**src/rtl/slot_pkg.sv**
```systemverilog
// Shared types and payout rules for the slot reel sequencer.
// Optional feature macro used by the top: SLOT_AUTO_STOP_EN.
package slot_pkg;

    typedef enum logic [2:0] {
        StIdle,
        StSpin0,
        StSpin1,
        StSpin2,
        StEval,
        StPay
    } slot_state_e;

    localparam logic [3:0] PAY_JACKPOT   = 4'd10;
    localparam logic [3:0] PAY_TRIPLE    = 4'd5;
    localparam logic [3:0] PAY_PAIR      = 4'd1;
    localparam logic [3:0] PAY_NONE      = 4'd0;
    localparam logic [3:0] JACKPOT_DIGIT = 4'd7;

    function automatic logic [3:0] slot_payout(input logic [3:0] r0, input logic [3:0] r1,
                                               input logic [3:0] r2);
        if (r0 == JACKPOT_DIGIT && r1 == JACKPOT_DIGIT && r2 == JACKPOT_DIGIT) begin
            return PAY_JACKPOT;
        end else if (r0 == r1 && r1 == r2) begin
            return PAY_TRIPLE;
        end else if (r0 == r1 || r1 == r2) begin
            return PAY_PAIR;
        end
        return PAY_NONE;
    endfunction

endpackage

```
**src/rtl/slot_btn_edge.sv**
```systemverilog
// Two-flop synchroniser plus previous-value register; emits a one-cycle pulse per rising edge.
module slot_btn_edge (
    input  logic clk_i,
    input  logic rst_ni,
    input  logic btn_i,
    output logic pulse_o
);

    logic [1:0] sync_q;
    logic       prev_q;

    always_ff @(posedge clk_i or negedge rst_ni) begin
        if (!rst_ni) begin
            sync_q <= 2'b00;
            prev_q <= 1'b0;
        end else begin
            sync_q <= {sync_q[0], btn_i};
            prev_q <= sync_q[1];
        end
    end

    assign pulse_o = sync_q[1] & ~prev_q;

endmodule

```
**src/rtl/slot_reel_sequencer.sv**
```systemverilog
// One slot game: bet debit, left-to-right reel stops, payout offer with valid/ack.
// Define SLOT_AUTO_STOP_EN to stop a reel automatically after AUTO_CYC idle cycles per stage.
module slot_reel_sequencer #(
    parameter int unsigned BET      = 1,
    parameter int unsigned MIN_SPIN = 1000
`ifdef SLOT_AUTO_STOP_EN
    ,
    parameter int unsigned AUTO_CYC = 50000
`endif
) (
    input  logic       clk_i,
    input  logic       rst_ni,
    input  logic       start_i,
    input  logic [2:0] btn_stop_i,
    input  logic [3:0] reel0_i,
    input  logic [3:0] reel1_i,
    input  logic [3:0] reel2_i,
    input  logic [6:0] credit_i,
    output logic [2:0] stop_o,
    output logic       debit_o,
    output logic       no_credit_o,
    output logic [3:0] payout_o,
    output logic       payout_vld_o,
    input  logic       payout_ack_i,
    output logic       busy_o,
    output logic [3:0] res0_o,
    output logic [3:0] res1_o,
    output logic [3:0] res2_o
);
    import slot_pkg::*;

    localparam int unsigned SpinW = $clog2(MIN_SPIN + 2);

    slot_state_e       state_q, state_d;
    logic [2:0]        stop_q, stop_d;
    logic              debit_q, debit_d;
    logic              no_credit_q, no_credit_d;
    logic [3:0]        payout_q, payout_d;
    logic [2:0][3:0]   res_q, res_d;
    logic [SpinW-1:0]  spin_q, spin_d;

    logic              start_edge;
    logic [2:0]        stop_edge;
    logic [2:0][3:0]   reel;
    logic [1:0]        stage_idx;
    logic              in_spin;
    logic              spin_ok;
    logic              accept;
    logic              auto_fire;
    logic [3:0]        pay_val;

    slot_btn_edge u_start_edge (
        .clk_i   (clk_i),
        .rst_ni  (rst_ni),
        .btn_i   (start_i),
        .pulse_o (start_edge)
    );

    for (genvar k = 0; k < 3; k++) begin : gen_stop_edge
        slot_btn_edge u_edge (
            .clk_i   (clk_i),
            .rst_ni  (rst_ni),
            .btn_i   (btn_stop_i[k]),
            .pulse_o (stop_edge[k])
        );
    end

    assign reel    = {reel2_i, reel1_i, reel0_i};
    assign in_spin = (state_q == StSpin0) || (state_q == StSpin1) || (state_q == StSpin2);
    assign spin_ok = spin_q >= SpinW'(MIN_SPIN);
    assign pay_val = slot_payout(res_q[0], res_q[1], res_q[2]);

    always_comb begin
        stage_idx = 2'd0;
        case (state_q)
            StSpin1: stage_idx = 2'd1;
            StSpin2: stage_idx = 2'd2;
            default: stage_idx = 2'd0;
        endcase
    end

    // Only the current stage's button counts; other bits in the same cycle are dropped.
    assign accept = in_spin && ((stop_edge[stage_idx] && spin_ok) || auto_fire);

`ifdef SLOT_AUTO_STOP_EN
    localparam int unsigned AutoW = $clog2(AUTO_CYC + 1);

    logic [AutoW-1:0] auto_q, auto_d;
    logic             auto_en;

    // SPIN0 starts its auto window only once the minimum spin time has elapsed.
    assign auto_en   = in_spin && ((state_q != StSpin0) || spin_ok);
    assign auto_fire = auto_en && (auto_q == AutoW'(AUTO_CYC - 1));

    always_comb begin
        auto_d = '0;
        if (in_spin && !accept && auto_en) begin
            auto_d = auto_q + 1'b1;
        end
    end

    always_ff @(posedge clk_i or negedge rst_ni) begin
        if (!rst_ni) begin
            auto_q <= '0;
        end else begin
            auto_q <= auto_d;
        end
    end
`else
    assign auto_fire = 1'b0;
`endif

    always_comb begin
        state_d     = state_q;
        stop_d      = stop_q;
        debit_d     = 1'b0;
        no_credit_d = 1'b0;
        payout_d    = payout_q;
        res_d       = res_q;
        spin_d      = spin_q;
        case (state_q)
            StIdle: begin
                if (start_edge) begin
                    if (credit_i >= 7'(BET)) begin
                        debit_d = 1'b1;
                        stop_d  = 3'b000;
                        spin_d  = '0;
                        state_d = StSpin0;
                    end else begin
                        no_credit_d = 1'b1;
                    end
                end
            end
            StSpin0, StSpin1, StSpin2: begin
                if (!spin_ok) begin
                    spin_d = spin_q + 1'b1;
                end
                if (accept) begin
                    stop_d[stage_idx] = 1'b1;
                    res_d[stage_idx]  = reel[stage_idx];
                    case (state_q)
                        StSpin0: state_d = StSpin1;
                        StSpin1: state_d = StSpin2;
                        default: state_d = StEval;
                    endcase
                end
            end
            StEval: begin
                payout_d = pay_val;
                state_d  = (pay_val != PAY_NONE) ? StPay : StIdle;
            end
            StPay: begin
                if (payout_ack_i) begin
                    state_d = StIdle;
                end
            end
            default: state_d = StIdle;
        endcase
    end

    always_ff @(posedge clk_i or negedge rst_ni) begin
        if (!rst_ni) begin
            state_q     <= StIdle;
            stop_q      <= 3'b111;
            debit_q     <= 1'b0;
            no_credit_q <= 1'b0;
            payout_q    <= '0;
            res_q       <= '0;
            spin_q      <= '0;
        end else begin
            state_q     <= state_d;
            stop_q      <= stop_d;
            debit_q     <= debit_d;
            no_credit_q <= no_credit_d;
            payout_q    <= payout_d;
            res_q       <= res_d;
            spin_q      <= spin_d;
        end
    end

    assign stop_o       = stop_q;
    assign debit_o      = debit_q;
    assign no_credit_o  = no_credit_q;
    assign payout_o     = payout_q;
    assign payout_vld_o = (state_q == StPay);
    assign busy_o       = (state_q != StIdle);
    assign res0_o       = res_q[0];
    assign res1_o       = res_q[1];
    assign res2_o       = res_q[2];

endmodule

```
**config.mk**
```make
export PLATFORM = ihp-sg13g2
export DESIGN_NAME = slot_reel_sequencer
export DESIGN_NICKNAME = d
export VERILOG_FILES = /design/src/rtl/slot_pkg.sv /design/src/rtl/slot_btn_edge.sv /design/src/rtl/slot_reel_sequencer.sv
export SDC_FILE = /design/constraint.sdc
export NUM_CORES = 1
export LEC_CHECK = 0
export ABC_AREA = 1
export BUFFER_PORTS_ARGS = -buffer_cell sg13g2_buf_2
export CAP_MARGIN = 10
export CORE_UTILIZATION = 56
export CTS_BUF_LIST = sg13g2_buf_4
export DETAILED_ROUTE_END_ITERATION = 7
export PLACE_DENSITY = 0.83
export SYNTH_ARGS = -nofsm -noshare
export SYNTH_HDL_FRONTEND = slang
export SYNTH_SLANG_ARGS = --single-unit
```
**constraint.sdc**
```tcl
create_clock -name clk_i -period 1.8 [get_ports clk_i]
set_clock_uncertainty 0.2 [all_clocks]
set_input_delay 0.36 -clock clk_i [delete_from_list [all_inputs] [get_ports clk_i]]
set_output_delay 0.36 -clock clk_i [all_outputs]
set_load 0.01 [all_outputs]
```
==> results.py, run 1 <==
metrics = {
    "drt": {
        "routed_wl_um": 7300,
        "wl_metal4_um": 330,
        "ant_nets": 0,
        "metal2_length_um": 4120,
        "viasPerCell": 5.68,
        "post_drt_wl_per_cell_um": 22.1,
        "dr.first_iter.drc_count": 121,
        "vias": 1880,
        "wl_metal3_um": 2820,
        "drc": 0,
        "drt_pass1_iterations": 4,
    },
    "clock_tree": {
        "cts_setup_buffers": 0,
        "clk_pin_slew_worst_paths_ns": 0.04,
        "postCtsHoldBufs": 1,
        "cts_tree": "built",
        "clkLatencyLatePin_ns": 0.23,
        "cts_max_level": 3,
        "cts.sinks": 45,
        "clockRootBuffer": "buf_4",
        "cts_buffers": 9,
        "post_cts_resized": 0,
        "clockBufferDepth": 2,
    },
    "finish": {
        "finish.utilization": 0.711,
        "fin_nets": 356,
        "layout-drive-gt1-share": 0.230,
        "syn_to_final_growth_pct": 18.7,
        "antennaDiodeCount": 0,
    },
    "worst_setup_path": {
        "cp.arrival_ns": 1.47,
        "regToRegStartpoint": "state_q[1]$_DFFE_PN0P_",
        "critPathLaunchType": "flop",
        "reg2reg_depth": 9,
        "critPathKind": "flop to flop",
        "r2r-end": "res2_o[0]$_DFFE_PN0P_",
        "critPathMaxFanout": 7,
        "critPathRequiredTime_ns": 1.70,
        "cp-end-kind": "flop",
        "r2r_slack_ns": 0.23,
    },
    "global_routing": {
        "grt_first_pass_wirelength_um": 11500,
        "grt_max_degree": 9,
        "grt_pass1_vias": 1858,
        "grt.overflow.total": 0,
        "antenna_found_initial": 0,
        "grt_usage": 0.0737,
    },
    "logic_synthesis": {
        "synth_area_mm2": 0.00397,
        "synth-compound-area-share": 0.0799,
        "ys_types": 22,
        "synth_comb_area_leader": "simple AND/OR/NAND/NOR gates",
        "synth-simple-area-share": 0.279,
        "synth-seq-area-share": 0.555,
        "avgSynthCellArea_um2": 15.5,
        "netlist_instances": 256,
        "ys_ff_latch": 45,
        "synth.net_count": 282,
        "muxShareOfSynthArea": 0,
        "ys_warn_count": 1,
        "synth_xor_xnor_area_share": 0.0365,
    },
    "power_and_ir_drop": {
        "seqPwrFrac": 0.581,
        "p_clk_frac": 0.147,
        "switching_share": 0.283,
        "p_switching_uw": 769,
        "p_per_area_mw_per_mm2": 576,
        "power_frac_comb": 0.272,
        "p_int_mw": 1.95,
        "vdd_drop_max_mv": 5.64,
        "leakagePower_nw": 142,
    },
    "floorplan": {
        "die_h_um": 119,
        "n_tap_cell": 0,
        "num_rows": 21,
        "fp.dieW_um": 119,
        "dieArea_mm2": 0.0142,
        "coreArea_mm2": 0.00663,
        "start_util": 0.599,
        "ios": 49,
    },
    "place": {
        "io_buffers": 48,
        "dp_hpwl_um": 5800,
        "gp_congestion": 0.458,
    },
    "sta": {
        "slew_headroom": 0.912,
        "setup_viol": 0,
        "hold_slack_ns": -0.00179,
        "rsz0062_at_grt": "false",
        "fanout_violations": 0,
        "finalHoldViolations": 2,
        "layout_min_cycle_time_ns": 1.57,
        "setup-tns-final_ns": 0,
        "finalMaxSlewViolations": 0,
        "max_freq_ghz": 0.637,
        "tightest_slew_ns": 0.220,
        "fin_crit_sh": 0.871,
    },
    "hold_path": {
        "min_delay_path_depth": 0,
        "min_from": "gen_stop_edge[1].u_edge.sync_q[0]$_DFF_PN0_",
        "holdPathEnd": "gen_stop_edge[1].u_edge.sync_q[1]$_DFF_PN0_",
        "hp-class": "flop to flop",
    },
    "outcome": {
        "status": "finished, violations left",
        "violations": "hold timing",
    },
    "job": {
        "maxCapViolations": 0,
    },
}
-- synth_stat cells (all sizes together) --
library cell | n | area, um2
a21oi | 4 | 36.3
o21ai | 31 | 281
inv | 31 | 183
nand2 | 65 | 483
nand2b | 8 | 72.6
nor3 | 6 | 68.9
dfrbpq | 45 | 2200
nand3b | 2 | 25.4
nor2 | 26 | 214
nand3 | 16 | 145
nor4 | 3 | 32.7
and3 | 1 | 12.7
xnor2 | 7 | 102
and2 | 1 | 9.07
xor2 | 3 | 43.5
buf | 2 | 14.5
nor2b | 5 | 45.4
-- placed cells by master (no fill, tap or decap), types with 5 or more instances in the layout --
master / count
nand2_1: 62
buf_1: 9
nor2b_1: 5
dlygate4sd3_1: 5
nor2_1: 19
nand2b_1: 8
xnor2_1: 7
buf_4: 9
dfrbpq_1: 45
nor2_2: 7
nand3_1: 16
buf_2: 51
inv_1: 30
o21ai_1: 31
-- power by group through the flow --
stage	Clock [mW]	Sequential (mW)	Combinational, mW
after floorplan	0	1.58	0.497
after global placement	0	1.58	0.711
after detailed placement	0	1.59	0.728
after CTS	0.411	1.58	0.736
after global routing	0.441	1.59	0.845
final	0.398	1.58	0.739
-- layout make-up --
type | instances | area, um2
Sequential cell | 45 | 2200
Fill cell | 334 | 1910
Multi-Input combinational cell | 178 | 1570
Timing Repair Buffer | 65 | 610
Inverter | 31 | 183
Clock buffer | 9 | 131
Clock inverter | 3 | 16.3
-- how the worst max path moves through the flow --
stage,to,slack (ns),cells past startpoint,start
4_1_cts,res2_o[0]$_DFFE_PN0P_,0.24,9,state_q[1]$_DFFE_PN0P_
2_1_floorplan,spin_q[2]$_DFFE_PN0P_,0.49,8,credit_i[4]
5_1_grt,res2_o[0]$_DFFE_PN0P_,0.1,9,state_q[1]$_DFFE_PN0P_
6_report,res2_o[0]$_DFFE_PN0P_,0.23,9,state_q[1]$_DFFE_PN0P_
3_5_place_dp,spin_q[1]$_DFFE_PN0P_,0.23,11,credit_i[4]
3_3_place_gp,spin_q[1]$_DFFE_PN0P_,0.26,11,credit_i[4]
-- metal layers --
metal | global-route usage | vias to the layer above | share of wire
Metal4 | 0.00167 | 3 | 0.045
Metal3 | 0.105 | 63 | 0.39
Metal5 | 0 | - | 0.0040
Metal2 | 0.200 | 813 | 0.56
Metal1 | - | 1001 | -
-- through the flow --
step                setup slack, ns  power [mW]  cells  hold WS (ns)  cell area [um2]
CTS                           0.241        2.72    327      0.000936             4650
floorplan                     0.489        2.08    256       -0.0164             3970
detailed placement            0.228        2.32    314       -0.0135             4490
global placement              0.258        2.30    314       -0.0149             4490
finish                        0.231        2.71    331      -0.00179             4720
global route                 0.0975        2.87    331       0.00498             4720
-- cells by family (layout without fill, tap and decap cells) --
family | after synthesis | in the layout
simple gates | 133 | 133
flops | 45 | 45
xor+xnor | 10 | 10
compound gates | 35 | 35
buf+inv | 33 | 108
-- worst max-delay path, stage by stage (launching register included) --
cell and delay, ns:
dfrbpq_1 0.26, nor2_1 0.09, nor2_2 0.11, inv_2 0.08, nor3_2 0.16, nand2_2 0.14
nor2_2 0.13, buf_1 0.15, nand2_1 0.07, o21ai_1 0.05
-- flip-flops by register name, indices dropped and copies added, names as in the netlist --
signal	cells
u_start_edge.sync_q	2
stop_o	3
gen_stop_edge.u_edge.prev_q	3
u_start_edge.prev_q	1
debit_o	1
res2_o	4
state_q	3
payout_o	3
res0_o	4
res1_o	4
spin_q	10
no_credit_o	1
gen_stop_edge.u_edge.sync_q	6
Power figures use the tool's default switching activity.
==> run 2, diff against run 1 <==
- PLACE_DENSITY: 0.83 -> 0.8
==> run 2 against run 1 <==
  * The run still ends with hold timing unresolved
  * Flip-flop and latch count did not move
  * Worst hold slack about the same
  * Worst setup slack worse by 0.0080 ns
  * Register-to-register slack hardly changed
  * Critical endpoint is now res2_o[1]$_DFFE_PN0P_
==> results.py, run 2 (synthesized netlist as in run 1, its figures left out) <==
metrics = {
    "worst_setup_path": {
        "crit_chain": "nor2_1, nor2_2, inv_2, nor3_2, nand2_2, nor2_2, buf_1, nand2_1, o21ai_1",
        "cp-end-kind": "flop",
        "crit_slowest_cell": "dfrbpq_1",
        "critPathLaunchType": "flop",
        "critPathKind": "flop to flop",
        "reg2reg_depth": 9,
        "critPathMostFrequentCell": "nor2_2",
        "critPathRequiredTime_ns": 1.70,
        "critPathMaxFanout": 7,
        "r2r_slack_ns": 0.22,
        "cpPeakStageDelay_ns": 0.26,
        "cp.arrival_ns": 1.47,
        "r2r-end": "res2_o[1]$_DFFE_PN0P_",
        "regToRegStartpoint": "state_q[1]$_DFFE_PN0P_",
    },
    "global_routing": {
        "grt_usage": 0.0717,
        "grt_first_pass_wirelength_um": 11200,
        "grt_max_degree": 9,
        "antenna_found_initial": 0,
        "grt.overflow.total": 0,
        "grt_pass1_vias": 1788,
    },
    "hold_path": {
        "min_delay_path_depth": 0,
        "holdPathEnd": "gen_stop_edge[1].u_edge.sync_q[1]$_DFF_PN0_",
        "hp-class": "flop to flop",
        "min_from": "gen_stop_edge[1].u_edge.sync_q[0]$_DFF_PN0_",
    },
    "outcome": {
        "violations": "hold timing",
        "status": "finished, violations left",
    },
    "floorplan": {
        "dieArea_mm2": 0.0142,
        "die_h_um": 119,
        "num_rows": 21,
        "coreArea_mm2": 0.00663,
        "start_util": 0.599,
        "fp.dieW_um": 119,
        "n_tap_cell": 0,
        "ios": 49,
    },
    "drt": {
        "post_drt_wl_per_cell_um": 20.9,
        "metal2_length_um": 4090,
        "ant_nets": 0,
        "viasPerCell": 5.62,
        "drt_pass1_iterations": 4,
        "dr.first_iter.drc_count": 131,
        "vias": 1859,
        "routed_wl_um": 6930,
        "drc": 0,
        "wl_metal3_um": 2570,
        "wl_metal4_um": 270,
    },
    "finish": {
        "mostFrequentLayoutCells": "62 x nand2_1, 50 x buf_2, 45 x dfrbpq_1",
        "final_common_cell": "nand2_1",
        "antennaDiodeCount": 0,
        "stdcell_count": 331,
        "layout-drive-gt1-share": 0.227,
        "syn_to_final_growth_pct": 18.9,
        "largest_register_ffs": 10,
        "stdcell_area_mm2": 0.00472,
        "fin_nets": 356,
        "finish.utilization": 0.712,
        "reg.largest.list": "spin_q (10), gen_stop_edge.u_edge.sync_q (6)",
        "largest-register": "spin_q",
    },
    "sta": {
        "setup_viol": 0,
        "setup-tns-final_ns": 0,
        "fin_crit_sh": 0.876,
        "max_freq_ghz": 0.634,
        "finalMaxSlewViolations": 0,
        "slew_headroom": 0.917,
        "tightest_slew_ns": 0.208,
        "rsz0062_at_grt": "false",
        "hold_slack_ns": -0.00189,
        "finalHoldViolations": 1,
        "layout_min_cycle_time_ns": 1.58,
        "fanout_violations": 0,
    },
    "place": {
        "gp_congestion": 0.466,
        "dp_hpwl_um": 5640,
        "io_buffers": 48,
        "placed_cell_area_mm2": 0.00448,
        "place_inst": 313,
    },
    "job": {
        "maxCapViolations": 0,
    },
    "clock_tree": {
        "clkLatencyLatePin_ns": 0.23,
        "post_cts_resized": 0,
        "cts_tree": "built",
        "clockBufferDepth": 2,
        "cts.sinks": 45,
        "cts_setup_buffers": 0,
        "postCtsHoldBufs": 2,
        "cts_buffers": 9,
        "cts_max_level": 3,
        "clockRootBuffer": "buf_4",
        "clk_pin_slew_worst_paths_ns": 0.04,
    },
    "power_and_ir_drop": {
        "vdd_drop_max_mv": 20.1,
        "leakagePower_nw": 149,
        "p_per_area_mw_per_mm2": 577,
    },
}
run 2: changes by cell type in the layout (fill, tap and decap cells not counted), sizes merged:
cell	before	now
dlygate4sd3	5	6
buf	69	68
run 2: layout make-up:
class,count,area [um2]
clock buffers,9,131
clock inverters,3,16.3
multi-input cells,178,1570
inverters,31,183
flip-flops and latches,45,2200
repair buffers,65,617
fillers,310,1910
run 2: layer usage:
metal / up-vias / share of wire / GRT usage
Metal2: 809 / 0.59 / 0.197
Metal3: 46 / 0.37 / 0.0976
Metal1: 1002 / - / -
Metal4: 2 / 0.039 / 0.00568
Metal5: - / 0.00029 / 0
run 2: worst max-delay path by stage:
stage	start	to	slack, ns	depth (start not counted)
3_5_place_dp	credit_i[4]	spin_q[3]$_DFFE_PN0P_	0.23	11
5_1_grt	state_q[1]$_DFFE_PN0P_	res2_o[1]$_DFFE_PN0P_	0.06	9
2_1_floorplan	credit_i[4]	spin_q[2]$_DFFE_PN0P_	0.49	8
3_3_place_gp	credit_i[4]	spin_q[8]$_DFFE_PN0P_	0.29	9
4_1_cts	state_q[1]$_DFFE_PN0P_	res2_o[1]$_DFFE_PN0P_	0.25	9
6_report	state_q[1]$_DFFE_PN0P_	res2_o[1]$_DFFE_PN0P_	0.22	9
run 2: critical path, delay by kind of cell (launching register included):
kind	cells	cell delay, ns
compound gates	1	0.04
simple gates	6	0.69
buf+inv	2	0.25
flops	1	0.26
run 2: through the flow:
| stage | power (mW) | setup WS (ns) |
|---|---|---|
| after global routing | 2.88 | 0.0581 |
| after global placement | 2.31 | 0.288 |
| after CTS | 2.73 | 0.247 |
| after detailed placement | 2.33 | 0.230 |
| final | 2.73 | 0.223 |
| after floorplan | 2.08 | 0.489 |
run 2: where the power goes:
group / total [mW] / switching (mW) / internal, mW
clock network: 0.395 / 0.206 / 0.188
registers: 1.58 / 0.0815 / 1.50
logic: 0.750 / 0.490 / 0.260
==> run 3, diff against run 2 <==
- PLACE_DENSITY: 0.8 -> 0.79
- SYNTH_HIERARCHICAL: unset -> 1
==> run 3 against run 2 <==
  * The run still ends with hold timing unresolved
  * Worst hold slack improved by 0.0014 ns
  * Total power up 1.7%
  * Sequential power grew 3%
  * Critical path depth down 3
  * First-iteration DRC count down 20%
  * Final cell count increased by 6.6%
  * Global-route usage about the same
  * Design area is 2.5% higher
  * Combinational power about the same
  * Largest power group unchanged
  * Via count up 8.7%
  * Maximum frequency decreased by 2.7%
==> results.py, run 3 <==
metrics = {
    "sta": {
        "layout_min_cycle_time_ns": 1.62,
        "setup_viol": 0,
        "fanout_violations": 0,
        "max_freq_ghz": 0.617,
        "tightest_slew_ns": 0.286,
        "fin_crit_sh": 0.900,
        "finalMaxSlewViolations": 0,
        "slew_headroom": 0.886,
        "rsz0062_at_grt": "false",
        "finalHoldViolations": 1,
        "hold_slack_ns": -0.000492,
        "setup-tns-final_ns": 0,
    },
    "finish": {
        "largest_register_ffs": 10,
        "fin_nets": 378,
        "antennaDiodeCount": 0,
        "mostFrequentLayoutCells": "74 x nand2_1, 49 x buf_2, 45 x dfrbpq_1",
        "finish.utilization": 0.681,
        "n_fill_cell": 348,
        "syn_to_final_growth_pct": 16.9,
        "multi_input_area_mm2": 0.00168,
        "seq_area_mm2": 0.00220,
        "largest-register": "spin_q",
        "reg.largest.list": "spin_q (10), gen_stop_edge.u_edge/sync_q (6)",
        "layout-drive-gt1-share": 0.201,
        "final_common_cell": "nand2_1",
    },
    "worst_setup_path": {
        "cp.arrival_ns": 1.51,
        "cpLargestDelayFamily": "simple AND/OR/NAND/NOR gates",
        "crit_slowest_cell": "nand3_1",
        "critPathMaxFanout": 8,
        "r2r-end": "res1_o[0]$_DFFE_PN0P_",
        "r2r_slack_ns": 0.18,
        "critPathRequiredTime_ns": 1.69,
        "crit_chain": "nor2_1, nor2_2, nand3_1, nor3_2, nand2_2, o21ai_1",
        "critPathLaunchType": "flop",
        "regToRegStartpoint": "state_q[1]$_DFFE_PN0P_",
        "cpPeakStageDelay_ns": 0.28,
        "critPathBufInv": 0,
        "cp-end-kind": "flop",
        "critPathKind": "flop to flop",
        "reg2reg_depth": 6,
    },
    "clock_tree": {
        "clockRootBuffer": "buf_4",
        "cts_buffers": 9,
        "clkLatencyLatePin_ns": 0.22,
        "postCtsHoldBufs": 2,
        "cts_tree": "built",
        "cts.sinks": 45,
        "clk_pin_slew_worst_paths_ns": 0.04,
        "cts_setup_buffers": 0,
        "post_cts_resized": 0,
        "clockBufferDepth": 2,
        "cts_max_level": 3,
    },
    "global_routing": {
        "grt_pass1_vias": 2014,
        "antenna_found_initial": 0,
        "grt.overflow.total": 0,
        "grt_first_pass_wirelength_um": 11900,
        "grt_usage": 0.0722,
        "grt_max_degree": 9,
    },
    "floorplan": {
        "dieArea_mm2": 0.0146,
        "coreArea_mm2": 0.00711,
        "num_rows": 22,
        "fp.dieW_um": 121,
        "ios": 49,
        "start_util": 0.583,
        "die_h_um": 121,
        "n_tap_cell": 0,
    },
    "logic_synthesis": {
        "avgSynthCellArea_um2": 14.7,
        "synth_top_area_cell": "dfrbpq_1",
        "synthFlopType": "dfrbpq_1",
        "synth_area_mm2": 0.00414,
        "ys_warn_count": 7,
        "ys_top_cells_by_count": "74 x nand2_1, 45 x dfrbpq_1, 32 x inv_1",
        "netlist_instances": 281,
        "synth.net_count": 307,
        "synth-seq-area-share": 0.532,
        "synth.most_common_cell": "nand2_1",
        "ys_ff_latch": 45,
        "synth_area_leaders": "dfrbpq_1 53%, nand2_1 13%, o21ai_1 5.7%, nor2_1 5.3%, inv_1 4.2%",
        "netlist.area_leader.share": 0.532,
        "ys_types": 26,
    },
    "drt": {
        "routed_wl_um": 7320,
        "drc": 0,
        "ant_nets": 0,
        "post_drt_wl_per_cell_um": 20.7,
        "drt_pass1_iterations": 4,
        "viasPerCell": 5.72,
        "vias": 2020,
        "dr.first_iter.drc_count": 105,
    },
    "hold_path": {
        "holdPathEnd": "gen_stop_edge[0].u_edge/sync_q[1]$_DFF_PN0_",
        "min_delay_path_depth": 0,
        "min_from": "gen_stop_edge[0].u_edge/sync_q[0]$_DFF_PN0_",
        "hp-class": "flop to flop",
    },
    "power_and_ir_drop": {
        "leakagePower_nw": 170,
        "p_per_area_mw_per_mm2": 573,
        "vdd_drop_max_mv": 3.79,
    },
    "job": {
        "maxCapViolations": 0,
    },
    "place": {
        "gp_congestion": 0.461,
        "dp_hpwl_um": 5720,
        "io_buffers": 48,
    },
    "outcome": {
        "status": "finished, violations left",
        "violations": "hold timing",
    },
}
run 3: routing by layer:
layer | up-vias | track usage | wire [um]
Metal1 | 1074 | - | -
Metal2 | 887 | 0.192 | 3920
Metal3 | 57 | 0.107 | 3080
Metal4 | 2 | 0 | 305
Metal5 | - | 0 | 11
run 3: layout make-up:
| type | instances | share of cell area |
|---|---|---|
| clock buffers | 9 | 0.0270 |
| clock inverters | 3 | 0.00337 |
| inverters | 36 | 0.0420 |
| multi-input cells | 195 | 0.347 |
| flip-flops and latches | 45 | 0.456 |
| repair buffers | 65 | 0.125 |
run 3: where the power goes:
group          internal, mW  switching, mW
clock network         0.189          0.211
registers              1.53         0.0906
logic                 0.273          0.479
total                  1.99          0.780
run 3: cells by family (layout without fill, tap and decap cells):
family / after synthesis / count (layout) / synth area share
buf+inv: 41 / 113 / 0.0622
simple gates: 146 / 146 / 0.284
flops: 45 / 45 / 0.532
compound gates: 41 / 41 / 0.0938
xor+xnor: 8 / 8 / 0.0280
run 3: stage by stage:
stage	instances	worst slack, ns	power [mW]	instance area, um2
3_3_place_gp	336	0.260	2.37	4610
2_1_floorplan	281	0.433	2.14	4140
5_1_grt	353	0.0676	2.95	4840
6_report	353	0.180	2.77	4840
4_1_cts	350	0.190	2.79	4790
3_5_place_dp	336	0.207	2.38	4610
run 3: worst max path at each step:
stage,start,slack [ns],cells past startpoint,endpoint
4_1_cts,state_q[1]$_DFFE_PN0P_,0.19,6,res1_o[0]$_DFFE_PN0P_
2_1_floorplan,credit_i[5],0.43,9,spin_q[2]$_DFFE_PN0P_
6_report,state_q[1]$_DFFE_PN0P_,0.18,6,res1_o[0]$_DFFE_PN0P_
3_5_place_dp,state_q[1]$_DFFE_PN0P_,0.21,6,res1_o[0]$_DFFE_PN0P_
5_1_grt,state_q[1]$_DFFE_PN0P_,0.07,6,res1_o[2]$_DFFE_PN0P_
3_3_place_gp,state_q[1]$_DFFE_PN0P_,0.26,6,res1_o[3]$_DFFE_PN0P_
run 3: worst register-to-register path, stage by stage, from the launching register on:
cell	delay, ns
dfrbpq_1	0.26
nor2_1	0.09
nor2_2	0.14
nand3_1	0.28
nor3_2	0.20
nand2_2	0.18
o21ai_1	0.13
